--- config.mk ---
export PLATFORM = asap7
export DESIGN_NAME = dmem_ctrl
export DESIGN_NICKNAME = d
export VERILOG_FILES = /design/src/rtl/dmem_pkg.sv /design/src/rtl/dmem_load_align.sv /design/src/rtl/dmem_ctrl.sv
export SDC_FILE = /design/constraint.sdc
export NUM_CORES = 2
export LEC_CHECK = 0
export BUFFER_PORTS_ARGS = -buffer_cell BUFx2_ASAP7_75t_R
export CORE_MARGIN = 1.5
export CORE_UTILIZATION = 29
export CORNER = TC
export DETAILED_ROUTE_END_ITERATION = 8
export HOLD_SLACK_MARGIN = 6.0
export PLACE_DENSITY = 0.52
export SETUP_SLACK_MARGIN = 2.0
export SYNTH_ARGS = -nofsm -noshare
export SYNTH_HDL_FRONTEND = slang
export SYNTH_HIERARCHICAL = 1
export SYNTH_MINIMUM_KEEP_SIZE = 0
export SYNTH_SLANG_ARGS = --single-unit
--- constraint.sdc ---
# times in ps, capacitances in fF
create_clock -name clk -period 510 [get_ports clk]
set_input_delay 102 -clock clk [delete_from_list [all_inputs] [get_ports clk]]
set_output_delay 102 -clock clk [all_outputs]
set_load 3 [all_outputs]
--- src/rtl/dmem_pkg.sv ---
// Shared definitions for the data-memory controller.
//   SZ_BYTE / SZ_HALF / SZ_WORD : access-size encodings carried on size_i
//                                 (2'b11 is reserved and always errors)
//   state_t                     : controller FSM states
package dmem_pkg;

  localparam logic [1:0] SZ_BYTE = 2'b00;
  localparam logic [1:0] SZ_HALF = 2'b01;
  localparam logic [1:0] SZ_WORD = 2'b10;

  typedef enum logic [1:0] {
    ST_IDLE,
    ST_WAIT,
    ST_RESP
  } state_t;

endpackage

--- src/rtl/dmem_load_align.sv ---
// Load lane extraction and sign/zero extension (purely combinational).
//   i_word     : full 32-bit memory word (little-endian lanes)
//   i_lane     : byte address bits [1:0]
//   i_size     : access size (SZ_BYTE / SZ_HALF / SZ_WORD)
//   i_unsigned : 1 = zero-extend, 0 = sign-extend (ignored for words)
//   o_data     : right-aligned, extended load result; 0 for reserved size
module dmem_load_align
  import dmem_pkg::*;
(
  input  logic [31:0] i_word,
  input  logic [1:0]  i_lane,
  input  logic [1:0]  i_size,
  input  logic        i_unsigned,
  output logic [31:0] o_data
);

  logic [7:0]  w_byte;
  logic [15:0] w_half;

  always_comb begin
    w_byte = '0;
    w_half = '0;
    o_data = '0;
    case (i_lane)
      2'd0:    w_byte = i_word[7:0];
      2'd1:    w_byte = i_word[15:8];
      2'd2:    w_byte = i_word[23:16];
      default: w_byte = i_word[31:24];
    endcase
    w_half = i_lane[1] ? i_word[31:16] : i_word[15:0];
    case (i_size)
      SZ_BYTE: o_data = {{24{~i_unsigned & w_byte[7]}}, w_byte};
      SZ_HALF: o_data = {{16{~i_unsigned & w_half[15]}}, w_half};
      SZ_WORD: o_data = i_word;
      default: o_data = '0;
    endcase
  end

endmodule

--- src/rtl/dmem_ctrl.sv ---
// Fixed-latency data-memory controller with byte/half/word loads and stores.
//   clk, rst_n          : clock, synchronous active-low reset
//   req_i / ready_o     : request handshake; accepted when both high at an edge
//   we_i, size_i,
//   unsigned_i, addr_i,
//   wdata_i             : access descriptor, captured on accept
//   rvalid_o            : one-cycle completion pulse (RESP state)
//   rdata_o, err_o      : result registered on entry to RESP, held until the next
module dmem_ctrl
  import dmem_pkg::*;
#(
  parameter int ADDR_W      = 32,
  parameter int DEPTH_WORDS = 64,
  parameter int LATENCY     = 2
) (
  input  logic              clk,
  input  logic              rst_n,
  input  logic              req_i,
  input  logic              we_i,
  input  logic [1:0]        size_i,
  input  logic              unsigned_i,
  input  logic [ADDR_W-1:0] addr_i,
  input  logic [31:0]       wdata_i,
  output logic              ready_o,
  output logic              rvalid_o,
  output logic [31:0]       rdata_o,
  output logic              err_o
);

  localparam int IDX_W = $clog2(DEPTH_WORDS);
  localparam int CNT_W = (LATENCY > 1) ? $clog2(LATENCY) : 1;
  localparam logic [CNT_W-1:0] CNT_LOAD = CNT_W'(LATENCY - 1);

  state_t            r_state;
  state_t            w_next;
  logic [CNT_W-1:0]  r_cnt;
  logic [ADDR_W-1:0] r_addr;
  logic              r_we;
  logic [1:0]        r_size;
  logic              r_unsigned;
  logic [31:0]       r_wdata;
  logic [31:0]       r_mem [DEPTH_WORDS];
  logic [31:0]       r_rdata;
  logic              r_err;

  logic              w_accept;
  logic              w_last_wait;
  logic              w_oob;
  logic              w_err;
  logic              w_commit;
  logic [3:0]        w_be;
  logic [31:0]       w_wrep;
  logic [31:0]       w_word;
  logic [31:0]       w_load;
  logic [IDX_W-1:0]  w_idx;

  assign w_accept    = (r_state == ST_IDLE) && req_i;
  assign w_last_wait = (r_state == ST_WAIT) && (r_cnt == '0);
  assign w_idx       = r_addr[IDX_W+1:2];
  assign w_word      = r_mem[w_idx];
  assign w_commit    = w_last_wait && r_we && !w_err;
  assign rdata_o     = r_rdata;
  assign err_o       = r_err;

  // DEPTH_WORDS is a power of two, so any set bit above the index field
  // means the word index is out of range.
  generate
    if (ADDR_W > IDX_W + 2) begin : g_oob
      assign w_oob = |r_addr[ADDR_W-1:IDX_W+2];
    end else begin : g_no_oob
      assign w_oob = 1'b0;
    end
  endgenerate

  always_comb begin
    w_err = 1'b0;
    case (r_size)
      SZ_BYTE: w_err = w_oob;
      SZ_HALF: w_err = r_addr[0] | w_oob;
      SZ_WORD: w_err = (|r_addr[1:0]) | w_oob;
      default: w_err = 1'b1;
    endcase
  end

  always_comb begin
    w_be   = '0;
    w_wrep = r_wdata;
    case (r_size)
      SZ_BYTE: begin
        w_be   = 4'b0001 << r_addr[1:0];
        w_wrep = {4{r_wdata[7:0]}};
      end
      SZ_HALF: begin
        w_be   = r_addr[1] ? 4'b1100 : 4'b0011;
        w_wrep = {2{r_wdata[15:0]}};
      end
      SZ_WORD: w_be = '1;
      default: w_be = '0;
    endcase
  end

  always_ff @(posedge clk) begin
    if (!rst_n) r_state <= ST_IDLE;
    else        r_state <= w_next;
  end

  always_comb begin
    w_next   = r_state;
    ready_o  = 1'b0;
    rvalid_o = 1'b0;
    case (r_state)
      ST_IDLE: begin
        ready_o = 1'b1;
        if (req_i) w_next = ST_WAIT;
      end
      ST_WAIT: if (r_cnt == '0) w_next = ST_RESP;
      ST_RESP: begin
        rvalid_o = 1'b1;
        w_next   = ST_IDLE;
      end
      default: w_next = ST_IDLE;
    endcase
  end

  always_ff @(posedge clk) begin
    if (!rst_n) begin
      r_cnt      <= '0;
      r_addr     <= '0;
      r_we       <= 1'b0;
      r_size     <= '0;
      r_unsigned <= 1'b0;
      r_wdata    <= '0;
    end else if (w_accept) begin
      r_cnt      <= CNT_LOAD;
      r_addr     <= addr_i;
      r_we       <= we_i;
      r_size     <= size_i;
      r_unsigned <= unsigned_i;
      r_wdata    <= wdata_i;
    end else if ((r_state == ST_WAIT) && (r_cnt != '0)) begin
      r_cnt <= r_cnt - CNT_W'(1);
    end
  end

  // Result is latched on the last WAIT edge so it is visible during RESP.
  always_ff @(posedge clk) begin
    if (!rst_n) begin
      r_rdata <= '0;
      r_err   <= 1'b0;
    end else if (w_last_wait) begin
      r_rdata <= (w_err || r_we) ? '0 : w_load;
      r_err   <= w_err;
    end
  end

  always_ff @(posedge clk) begin
    if (!rst_n) begin
      for (int unsigned i = 0; i < DEPTH_WORDS; i++) r_mem[IDX_W'(i)] <= '0;
    end else if (w_commit) begin
      for (int unsigned b = 0; b < 4; b++) begin
        if (w_be[b]) r_mem[w_idx][8*b +: 8] <= w_wrep[8*b +: 8];
      end
    end
  end

  dmem_load_align u_align (
    .i_word     (w_word),
    .i_lane     (r_addr[1:0]),
    .i_size     (r_size),
    .i_unsigned (r_unsigned),
    .o_data     (w_load)
  );

endmodule

--- asap7_excerpts/config.mk ---
# From asap7/config.mk (excerpt)
# The design's config.mk overrides what is set with ?=.
export DONT_USE_CELLS          = *x1p*_ASAP7* *xp*_ASAP7*
export DONT_USE_CELLS          += SDF* ICG*
export IO_PLACER_H             ?= M4
export IO_PLACER_V             ?= M5
export PLACE_DENSITY ?= 0.60
export MIN_ROUTING_LAYER       ?= M2
export MIN_CLK_ROUTING_LAYER   ?= M4
export MAX_ROUTING_LAYER       ?= M7
--- asap7_excerpts/tech.lef ---
# From asap7/lef/asap7_tech_1x_201209.lef (excerpt)
LAYER M1
  TYPE ROUTING ;
  DIRECTION VERTICAL ;
  PITCH 0.036 ;
  WIDTH 0.018 ;
END M1
LAYER M2
  TYPE ROUTING ;
  DIRECTION HORIZONTAL ;
  WIDTH 0.018 ;
  PITCH 0.045 0.036 ;
END M2
LAYER M3
  TYPE ROUTING ;
  DIRECTION VERTICAL ;
  PITCH 0.036 ;
  WIDTH 0.018 ;
END M3
LAYER M4
  TYPE ROUTING ;
  DIRECTION HORIZONTAL ;
  PITCH 0.048 ;
  WIDTH 0.024 ;
END M4
LAYER M5
  TYPE ROUTING ;
  DIRECTION VERTICAL ;
  PITCH 0.048 ;
  WIDTH 0.024 ;
END M5
LAYER M6
  TYPE ROUTING ;
  DIRECTION HORIZONTAL ;
  PITCH 0.064 ;
  WIDTH 0.032 ;
END M6
LAYER M7
  TYPE ROUTING ;
  DIRECTION VERTICAL ;
  PITCH 0.064 ;
  WIDTH 0.032 ;
  TYPE ROUTING ;
  DIRECTION VERTICAL ;
END M7
# From asap7/lef/asap7sc7p5t_28_R_1x_220121a.lef (excerpt)
SITE asap7sc7p5t
  CLASS CORE ;
  SIZE 0.054 BY 0.270 ;
END asap7sc7p5t
--- asap7_excerpts/setRC.tcl ---
# From asap7/setRC.tcl (excerpt)
# Resistance in kohm and capacitance in fF, per um of wire. Final timing uses extracted values instead.
set_layer_rc -layer M2 -resistance 4.62311E-02 -capacitance 1.84542E-01
set_layer_rc -layer M3 -resistance 3.63251E-02 -capacitance 1.53955E-01
set_layer_rc -layer M4 -resistance 2.03083E-02 -capacitance 1.89434E-01
set_layer_rc -layer M5 -resistance 1.93005E-02 -capacitance 1.71593E-01
set_layer_rc -layer M6 -resistance 1.18619E-02 -capacitance 1.76146E-01
set_layer_rc -layer M7 -resistance 1.25311E-02 -capacitance 1.47030E-01
set_wire_rc -signal -resistance 3.23151E-02 -capacitance 1.73323E-01
set_wire_rc -clock -resistance 5.13971E-02 -capacitance 1.44549E-01
--- asap7_excerpts/cells.lib ---
/* Parts of the Liberty data used for synthesis and timing (excerpt, values as in the source).
   Cells: for some kinds of gate, the type with the most total area after synthesis. It also covers
   part of the worst setup path after synthesis. Some of that path's arcs have their delay table, in
   full. Where several tables fit an arc's edges, the slowest sets its delay; tables that set no
   delay on this path are left out. Further tables are examples, with their first few index points
   only. All files have the units and conditions of the first. Everything else is left out. */
/* asap7/lib/NLDM/asap7sc7p5t_AO_RVT_TT_nldm_211120.lib.gz */
library (asap7sc7p5t_AO_RVT_TT_nldm_211120) {
  delay_model : table_lookup;
  capacitive_load_unit (1,ff);
  leakage_power_unit : "1pW";
  time_unit : "1ps";
  voltage_unit : "1V";
  input_threshold_pct_fall : 50;
  input_threshold_pct_rise : 50;
  nom_temperature : 25;
  nom_voltage : 0.7;
  output_threshold_pct_fall : 50;
  output_threshold_pct_rise : 50;
  slew_lower_threshold_pct_fall : 10;
  slew_lower_threshold_pct_rise : 10;
  slew_upper_threshold_pct_fall : 90;
  slew_upper_threshold_pct_rise : 90;
  operating_conditions (PVT_0P7V_25C) {
    process : 1;
    temperature : 25;
    voltage : 0.7;
  }
  cell (AO21x1_ASAP7_75t_R) {
    area : 0.08748;
    leakage_power () {
      value : 121.333;
    }
    pin (Y) {
      direction : output;
      function : "(A1 * A2) + (B)";
    }
    pin (A1) {
      direction : input;
      capacitance : 0.556025;
    }
    pin (A2) {
      direction : input;
      capacitance : 0.57002;
    }
    pin (B) {
      direction : input;
      capacitance : 0.570737;
    }
  }
}
/* asap7/lib/NLDM/asap7sc7p5t_INVBUF_RVT_TT_nldm_220122.lib.gz */
library (asap7sc7p5t_INVBUF_RVT_TT_nldm_211120) {
  lu_table_template (delay_template_7x7_x1) {
    variable_1 : input_net_transition;
    variable_2 : total_output_net_capacitance;
  }
  cell (BUFx2_ASAP7_75t_R) {
    area : 0.0729;
    leakage_power () {
      value : 136.426;
    }
    pin (Y) {
      direction : output;
      function : "A";
    }
    pin (A) {
      direction : input;
      capacitance : 0.534279;
    }
  }
  cell (BUFx6f_ASAP7_75t_R) {
    area : 0.1458;
    pin (Y) {
      direction : output;
      function : "A";
      timing () {
        related_pin : "A";
        timing_sense : positive_unate;
        timing_type : combinational;
        cell_fall (delay_template_7x7_x1) {
          index_1 ("5, 10, 20, 40, 80, 160, 320");
          index_2 ("2.88, 5.76, 11.52, 23.04, 46.08, 92.16, 184.32");
          values ( \
            "15.8558, 18.1043, 21.8641, 28.5753, 41.4033, 66.7055, 117.228", \
            "17.6858, 19.9362, 23.7036, 30.4251, 43.2495, 68.5685, 119.083", \
            "21.2604, 23.4789, 27.2467, 33.9522, 46.7578, 72.028, 122.543", \
            "27.2737, 29.6023, 33.501, 40.2615, 53.0502, 78.4474, 128.971", \
            "35.5785, 38.1133, 42.1747, 49.1103, 61.9839, 87.2891, 137.748", \
            "46.8189, 49.6562, 54.0969, 61.3466, 74.2953, 99.6163, 150.213", \
            "62.2754, 65.5446, 70.569, 78.3292, 91.6669, 116.761, 167" \
          );
        }
      }
    }
    pin (A) {
      direction : input;
      capacitance : 1.20287;
    }
  }
}
/* asap7/lib/NLDM/asap7sc7p5t_OA_RVT_TT_nldm_211120.lib.gz */
library (asap7sc7p5t_OA_RVT_TT_nldm_211120) {
  lu_table_template (delay_template_7x7_x1) {
    variable_1 : input_net_transition;
    variable_2 : total_output_net_capacitance;
  }
  cell (OA211x2_ASAP7_75t_R) {
    area : 0.11664;
    leakage_power () {
      value : 158.446;
    }
    pin (Y) {
      direction : output;
      function : "(A1 * B * C) + (A2 * B * C)";
    }
    pin (A1) {
      direction : input;
      capacitance : 0.488092;
    }
    pin (A2) {
      direction : input;
      capacitance : 0.516908;
    }
    pin (B) {
      direction : input;
      capacitance : 0.393812;
    }
    pin (C) {
      direction : input;
      capacitance : 0.404454;
    }
  }
  cell (OA33x2_ASAP7_75t_R) {
    area : 0.1458;
    pin (Y) {
      direction : output;
      function : "(A1 * B1) + (A1 * B2) + (A1 * B3) + (A2 * B1) + (A2 * B2) + (A2 * B3) + (A3 * B1) + (A3 * B2) + (A3 * B3)";
      timing () {
        related_pin : "A2";
        timing_sense : positive_unate;
        timing_type : combinational;
        when : "(!A1 * !A3 * B1 * B2 * B3)";
        cell_fall (delay_template_7x7_x1) {
          index_1 ("5, 10, 20, 40, 80, 160, 320");
          index_2 ("1.44, 2.88, 5.76, 11.52, 23.04, 46.08, 92.16");
          values ( \
            "40.2326, 44.528, 51.3124, 62.4928, 82.3664, 120.249, 195.179", \
            "41.4966, 45.7918, 52.548, 63.7311, 83.6097, 121.501, 196.525", \
            "43.9203, 48.2131, 55.0109, 66.2016, 86.0795, 123.992, 199.004", \
            "48.8616, 53.1376, 59.9187, 71.0988, 90.9885, 128.898, 203.902", \
            "57.9225, 62.3296, 69.1877, 80.4104, 100.375, 138.295, 213.32", \
            "72.0983, 76.6972, 83.8777, 95.1878, 115.322, 153.374, 228.674", \
            "93.0464, 98.1544, 105.794, 117.879, 138.369, 176.55, 251.724" \
          );
        }
      }
    }
    pin (A1) {
      direction : input;
      capacitance : 0.515753;
    }
    pin (A2) {
      direction : input;
      capacitance : 0.48583;
    }
    pin (A3) {
      direction : input;
      capacitance : 0.550441;
    }
    pin (B1) {
      direction : input;
      capacitance : 0.548862;
    }
    pin (B2) {
      direction : input;
      capacitance : 0.529477;
    }
    pin (B3) {
      direction : input;
      capacitance : 0.585068;
    }
  }
}
/* asap7/lib/NLDM/asap7sc7p5t_SEQ_RVT_TT_nldm_220123.lib */
library (asap7sc7p5t_SEQ_RVT_TT_nldm_220123) {
  power_lut_template (passive_power_template_7x1) {
    variable_1 : input_transition_time;
  }
  cell (DFFHQNx1_ASAP7_75t_R) {
    area : 0.2916;
    leakage_power () {
      value : 229.737;
    }
    pin (QN) {
      direction : output;
      function : "IQN";
    }
    pin (CLK) {
      direction : input;
      capacitance : 0.474736;
      internal_power () {
        when : "(!D * !QN)";
        fall_power (passive_power_template_7x1) {
          index_1 ("5, 10");
          values ( \
            "0.573837, 0.570405" \
          );
        }
      }
    }
    pin (D) {
      direction : input;
      capacitance : 0.558822;
    }
    ff (IQN,IQNN) {
      clocked_on : "CLK";
      next_state : "!D";
    }
  }
}
/* asap7/lib/NLDM/asap7sc7p5t_SIMPLE_RVT_TT_nldm_211120.lib.gz */
library (asap7sc7p5t_SIMPLE_RVT_TT_nldm_211120) {
  lu_table_template (delay_template_7x7_x1) {
    variable_1 : input_net_transition;
    variable_2 : total_output_net_capacitance;
  }
  cell (AND2x2_ASAP7_75t_R) {
    area : 0.08748;
    pin (Y) {
      direction : output;
      function : "(A * B)";
      timing () {
        related_pin : "B";
        timing_sense : positive_unate;
        timing_type : combinational;
        cell_fall (delay_template_7x7_x1) {
          index_1 ("5, 10, 20, 40, 80, 160, 320");
          index_2 ("1.44, 2.88, 5.76, 11.52, 23.04, 46.08, 92.16");
          values ( \
            "19.0076, 22.1021, 27.4, 37.0981, 55.9564, 93.4625, 168.359", \
            "20.6979, 23.8095, 29.1045, 38.8141, 57.6798, 95.1968, 170.106", \
            "24.3725, 27.4639, 32.7735, 42.4365, 61.305, 98.8263, 173.737", \
            "30.8326, 34.0313, 39.3245, 49.0644, 67.8802, 105.382, 180.273", \
            "39.9316, 43.3393, 48.9381, 58.8166, 77.7734, 115.191, 190.062", \
            "52.7046, 56.5145, 62.5248, 72.6568, 91.5942, 129.17, 203.843", \
            "70.514, 74.9035, 81.5415, 92.181, 111.274, 148.692, 223.792" \
          );
        }
      }
    }
    pin (A) {
      direction : input;
      capacitance : 0.483326;
    }
    pin (B) {
      direction : input;
      capacitance : 0.526322;
    }
  }
  cell (NAND2x1_ASAP7_75t_R) {
    area : 0.08748;
    leakage_power () {
      value : 91.2355;
    }
    pin (Y) {
      direction : output;
      function : "(!A) + (!B)";
    }
    pin (A) {
      direction : input;
      capacitance : 0.990183;
    }
    pin (B) {
      direction : input;
      capacitance : 0.990331;
    }
  }
}
== Yosys cells after proc, flatten, opt, wreduce, memory -nomap -nowiden ==
Memories as Yosys holds them, arrays and structs flattened. A register that Yosys moved wholly into a read port is not among the register bits.
Index checks and enable logic that the tools add are counted.

* Register bits: 104
* RAM bits: 2048
* Bits of input ports: 71
* Output and inout bits: 35
* Memories: 1

{| class="wikitable"
|+ Memories
! name !! depth !! bits a word !! rd ports !! clocked after Yosys merged registers in !! write ports !! RTL line !! RTL
|-
| r_mem || 64 || 32 || 1 || 1 || 64 || dmem_ctrl.sv:42 || <nowiki>logic [31:0] r_mem [DEPTH_WORDS];</nowiki>
|}

* Add/sub/neg operators: 1
* Eq/ne operators: 8
* Shift-type cells: 1
* Multiplexer cells: 37
* Bitwise operators: 6
* Reduce and logical (&&, ||, !) cells: 15

{| class="wikitable"
|+ Operators with widths
! cell !! count
|-
| case mux 32 bit (3 select lines) || 1
|-
| two-way mux 32 bit || 2
|-
| case mux 32 bit (2 select lines) || 1
|-
| OR reduction 32 bit || 1
|-
| case mux 8 bit (3 select lines) || 1
|-
| OR reduction 24 bit || 1
|-
| two-way mux 1 bit || 21
|-
| two-way mux 6 bit || 3
|-
| two-way mux 16 bit || 1
|-
| case mux 4 bit (3 select lines) || 1
|-
| two-way mux 4 bit || 2
|-
| == test 2 x 1 -> 1 bit, second input constant || 3
|-
| == test 2 bit, second input constant || 3
|-
| logical NOT 2 bit || 3
|-
| logical AND 1 bit || 5
|-
| two-way mux 2 bit || 2
|-
| inequality test 2 bit, second input constant || 2
|-
| case mux 2 bit (2 select lines) || 1
|-
| left shift 1 x 2 -> 4 bit, first input constant || 1
|-
| case mux 1 bit (3 select lines) || 1
|-
| AND 1 bit || 2
|-
| NOT 1 bit || 2
|-
| OR 1 bit || 2
|-
| AND reduction 2 bit || 1
|-
| other kinds (5) || 5
|}

== Longest topological paths before layout ==
* Word-level depth: 10
* Gate-level depth with buffers: 17
* Depth with buffers taken out: 12

== Hierarchy ==
The synthesis kept the hierarchy.

{| class="wikitable"
|+ Modules (own cells, without submodules)
! module !! instances !! cells an instance !! area an instance (um^2) !! sequential area each (um^2)
|-
| dmem_ctrl || 1 || 12492 || 1550.087 || 629.273
|-
| dmem_load_align || 1 || 102 || 12.174 || 0.000
|}

== Least setup slack after synthesis ==
OpenSTA, ideal clock, no wires.

* Path kind: register -> register
* Start point: register (tool-made name)
* End point: register r_rdata[13], in the netlist rdata_o[13]
* Library setup time: 5.4 ps
* Data arrival time: 520.5 ps
* Required time: 504.6 ps
* Setup slack: -15.9 ps
* Cell stages (with the launch flop): 17
* Buffers on the path: 6
* Clock period less this slack: 525.9 ps
* Cells stage by stage: DFFHQNx1 > BUFx2 > BUFx3 > BUFx2 > BUFx2 > BUFx2 > NAND2x1 > OA211x2 > OA33x2 > OA222x2 > AND2x2 > AO21x1 > AO22x2 > BUFx6f > AO222x2 > AO22x1 > AND2x2

{| class="wikitable"
|+ RTL lines
! item !! RTL line !! RTL
|-
| to (signal assigned) || dmem_ctrl.sv:151 || <nowiki>r_rdata <= (w_err || r_we) ? '0 : w_load;</nowiki>
|-
| to (decl) || dmem_ctrl.sv:43 || <nowiki>logic [31:0] r_rdata;</nowiki>
|}

== Use of the excerpt's cells after synthesis ==
{| class="wikitable"
|+ Instances and area
! cell type !! count !! total area (um^2)
|-
| DFFHQNx1 || 2158 || 629.273
|-
| OA211x2 || 1617 || 188.607
|-
| AO21x1 || 1661 || 145.304
|-
| NAND2x1 || 1044 || 91.329
|-
| BUFx2 || 1032 || 75.233
|-
| AND2x2 || 331 || 28.956
|-
| OA33x2 || 11 || 1.604
|-
| BUFx6f || 4 || 0.583
|-
| other types (30) || 4736 || 401.373
|-
| all cells || 12594 || 1562.262
|}

== Cell delays on the worst setup path before layout ==
OpenSTA, ideal clock, no wires.

* Path kind: register -> register
* Clock arrival at the launching flip-flop: 0.0 ps

{| class="wikitable"
|+ Arc by arc
! cell type !! pins !! edge in and out !! input transition (ps) !! load (fF) !! cell delay (ps) !! arrival at the output (ps)
|-
| DFFHQNx1 || CLK -> QN || rise -> rise || 0.0 || 0.53 || 43.9 || 43.9
|-
| BUFx2 || A -> Y || rise -> rise || 16.1 || 3.96 || 26.5 || 70.4
|-
| BUFx3 || A -> Y || rise -> rise || 21.3 || 5.44 || 26.8 || 97.3
|-
| BUFx2 || A -> Y || rise -> rise || 20.2 || 7.13 || 34.3 || 131.6
|-
| BUFx2 || A -> Y || rise -> rise || 34.9 || 7.71 || 39.6 || 171.2
|-
| BUFx2 || A -> Y || rise -> rise || 37.6 || 7.58 || 40.1 || 211.3
|-
| NAND2x1 || B -> Y || rise -> fall || 37.1 || 0.40 || 10.8 || 222.1
|-
| OA211x2 || C -> Y || fall -> fall || 12.3 || 0.49 || 36.7 || 258.8
|-
| OA33x2 || A2 -> Y || fall -> fall || 12.3 || 0.51 || 39.3 || 298.1
|-
| OA222x2 || C2 -> Y || fall -> fall || 13.6 || 1.00 || 32.8 || 331.0
|-
| AND2x2 || B -> Y || fall -> fall || 12.2 || 0.57 || 19.6 || 350.6
|-
| AO21x1 || B -> Y || fall -> fall || 8.9 || 1.62 || 25.5 || 376.1
|-
| AO22x2 || B1 -> Y || fall -> fall || 15.9 || 5.35 || 37.8 || 413.9
|-
| BUFx6f || A -> Y || fall -> fall || 24.4 || 5.39 || 24.5 || 438.5
|-
| AO222x2 || C1 -> Y || fall -> fall || 11.2 || 0.42 || 38.1 || 476.5
|-
| AO22x1 || B2 -> Y || fall -> fall || 12.1 || 0.53 || 25.1 || 501.6
|-
| AND2x2 || B -> Y || fall -> fall || 10.2 || 0.56 || 18.9 || 520.5
|}

* Data arrival time: 520.5 ps
* Required time: 504.6 ps
* Setup slack: -15.9 ps

==> impl_metrics.csv <==
group,metric,value,unit
outcome,status,"finished with violations",
outcome,violations,"slew limit, setup timing",
timing,max_freq,1.73,GHz
die,die_y,76.4,um
timing,finalCritPeriodShare,114,%
placement,dp_hpwl,38.1,mm
synth,ys_seq_area_share,40.3,%
clock_network,cts_tree,"built",
timing,layout_min_cycle_time,579,ps
clock_network,clock_sinks,2158,
hold_path,hold_path.class,"input pin to flop",
die,core,5370,sq um
setup_path,cp-end-kind,"flop",
synth,synth_cells,12594,
global_route,grt_max_degree,173,
detailed_routing,ant_nets,0,
setup_path,critPathKind,"flop to flop",
timing,slew_viol_final,85,
placement,gp_congestion,0.617,
timing,slew_headroom,-16.3,%
power,internal-power,8610,uW
detailed_routing,vias,126286,
timing,final_hold_viol_count,0,
global_route,grtUsageTotal,10.8,%
clock_network,cts.clk_slew.worst_paths,24,ps
global_route,grt_pass1_vias,101686,
die,rows,271,
timing,setup_viol,32,
die,io_pins,106,
power,p_sw,3200,uW
detailed_routing,routed_wl,55.9,mm
setup_path,arrival,706,ps
finish,antennaDiodeCount,0,
clock_network,worstSkewPairLatency,143,ps
detailed_routing,viasPerCell,9.35,
placement,port_buffers,105,
detailed_routing,drtPass1Iterations,6,
clock_network,cts_max_level,3,
synth,synthesis.area,1560,sq um
hold_path,holdCritStartpoint,"wdata_i[30]",
power,irDropWorstVdd,0.00398,V
job,cap_viol_max_count,0,
power,seq_power_share,42.9,%
synth,syn_area_per_cell,0.124,sq um
synth,ys_types,38,
power,leakagePower,1.73,uW
detailed_routing,drcViolationCount,0,
placement,dp_slack,-66.6,ps
finish,finalInstanceArea,1680,sq um
power,power_density,7030,nW/um^2
timing,clock_skew,20.6,ps
die,die_w,76.4,um
setup_path,cp_data_required_time,637,ps
synth,yosysWarningCount,33,
power,combPwrFrac,16.1,%
detailed_routing,wl_per_cell,4.14,um
synth,synth_seq_cells,2158,
synth,async_reset_ff_share,0,%
die,dieArea,5840,sq um
setup_path,r2r_slack,-69,ps
clock_network,clk_path_buf_depth,4,
finish,drive_gt1_share,28.1,%
clock_network,cts_buffers,122,
setup_path,cp_max_fo,17,
timing,hold_slack,40.5,ps
finish,final_nets,12665,
global_route,grt-ovfl-total,0,
clock_network,cts-root-buf,"BUFx16f",
synth,ys.flop_type,"DFFHQNx1",
timing,rsz0062_at_grt,"yes",
power,clockPowerShare,40.9,%
power,switching_share,27.1,%
die,initial_core_util,29.1,%
synth,syn_nets,12665,
timing,tightestPinTransition,372,ps
timing,worst_slack,-69.3,ps
global_route,grt_pass1_wl,75.1,mm
finish,syn_to_final_growth,7.62,%
detailed_routing,first_iter_violations,3616,
setup_path,start_kind,"flop",
placement,place_area,1580,sq um
[power groups by stage]
stage	registers (uW)	logic [uW]	clock network, uW
2_1_floorplan	5220	1230	0
3_3_place_gp	5250	1790	0
3_5_place_dp	5250	1780	0
4_1_cts	5080	1840	4840
5_1_grt	5060	1950	4980
6_report	5070	1910	4840
[cell usage after synthesis, types with 59 or more instances]
master / number / area share (%)
AND2x2: 331 / 1.9
AND3x1: 695 / 3.9
AND4x1: 73 / 0.48
AO21x1: 1661 / 9.3
BUFx2: 1032 / 4.8
BUFx3: 123 / 0.69
DFFHQNx1: 2158 / 40
INVx1: 1485 / 4.2
NAND2x1: 1044 / 5.8
NOR2x1: 99 / 0.55
NOR3x1: 155 / 1.6
OA211x2: 1617 / 12
OA21x2: 183 / 1.2
OAI21x1: 660 / 4.9
OR2x2: 59 / 0.33
OR3x1: 703 / 3.9
OR4x1: 239 / 1.6
[layer usage]
metal  vias to the layer above  wire [um]  GRT usage, %
M2                       73014      21600          25.6
M1                       43761          -             -
M3                        8748      26100          21.2
M6                           0          2             0
M4                         755       6700          3.81
M5                           8       1540          1.97
M7                           -          0             0
[final cells by class]
type	instances	area (sq um)
well taps	815	23.8
repair buffers	1043	112
clock buffers	186	65.5
multi-input cells	7779	781
clock inverters	37	3.86
inverters	1490	65.7
fillers	24387	3680
flip-flops and latches	2158	630
[critical path, cell delays in order (launching register included)]
cell and delay, ps:
DFFHQNx3 86, BUFx12f 31, INVx13 17, BUFx12f 31, BUFx4f 34, OA211x2 36, INVx1 8, OA211x2 36
OA21x2 28, OA222x2 39, AO21x2 35, AO22x2 38, BUFx6f 23, AO222x2 39, AO22x1 26, AND2x2 21
[path summary, 6_finish.rpt]
path	endpoint	cells after the start
max reg2reg	rdata_o[9]	15
min reg2reg	r_mem[46][1]	2
min	r_wdata[30]	5
max	rdata_o[9]	15
[state kept, by name, summed over array words and instances, names as in the netlist, 2 cells and up, named ones only]
register and flops:
r_wdata 32, r_size 2, r_addr 32, r_state 2, rdata_o 32, r_mem 2048
[logic make-up (layout without fill, tap and decap cells)]
logic type / after synthesis / in the layout / synth area share, %
AO/OA/AOI/OAI: 4338 / 4338 / 29.6
AND/OR/NAND/NOR: 3441 / 3441 / 20.4
buffers and inverters: 2657 / 2756 / 9.78
flip-flops: 2158 / 2158 / 40.3
[layout by cell type (no fill, tap or decap), types with 43 or more instances in the layout]
cell type,Yosys,final
AND2x2,331,330
AND3x1,695,693
AND4x1,73,73
AO21x1,1661,1644
AO221x1,57,57
AOI211x1,43,43
BUFx10,0,44
BUFx12f,0,48
BUFx2,1032,315
BUFx24,0,130
BUFx3,123,435
BUFx6f,4,215
DFFHQNx1,2158,2145
INVx1,1485,1482
NAND2x1,1044,1044
NOR2x1,99,99
NOR3x1,155,155
OA211x2,1617,1617
OA21x2,183,183
OAI21x1,660,660
OR2x2,59,58
OR3x1,703,702
OR4x1,239,239
[stage by stage]
step | std cells | setup TNS [ps] | power, uW | utilization (%)
2_1_floorplan | 12594 | 0 | 6460 | -
3_3_place_gp | 13023 | -1410 | 7030 | 29.5
3_5_place_dp | 13023 | -1413 | 7030 | 29.5
4_1_cts | 13462 | -1264 | 11800 | 31.2
5_1_grt | 13508 | -2003 | 12000 | 31.3
6_report | 13508 | -2036 | 11800 | 31.3
[repair_timing]
item                       in CTS  in global routing
hold endpoints to repair       93                  0
gates resized for setup        63                 68
gates cloned                    2                  7
hold buffers                  201                  0
setup buffers                  13                 39
pin swaps                      13                 19
setup endpoints to repair      32                 32
No activity file was read; power rests on OpenSTA's default activity.
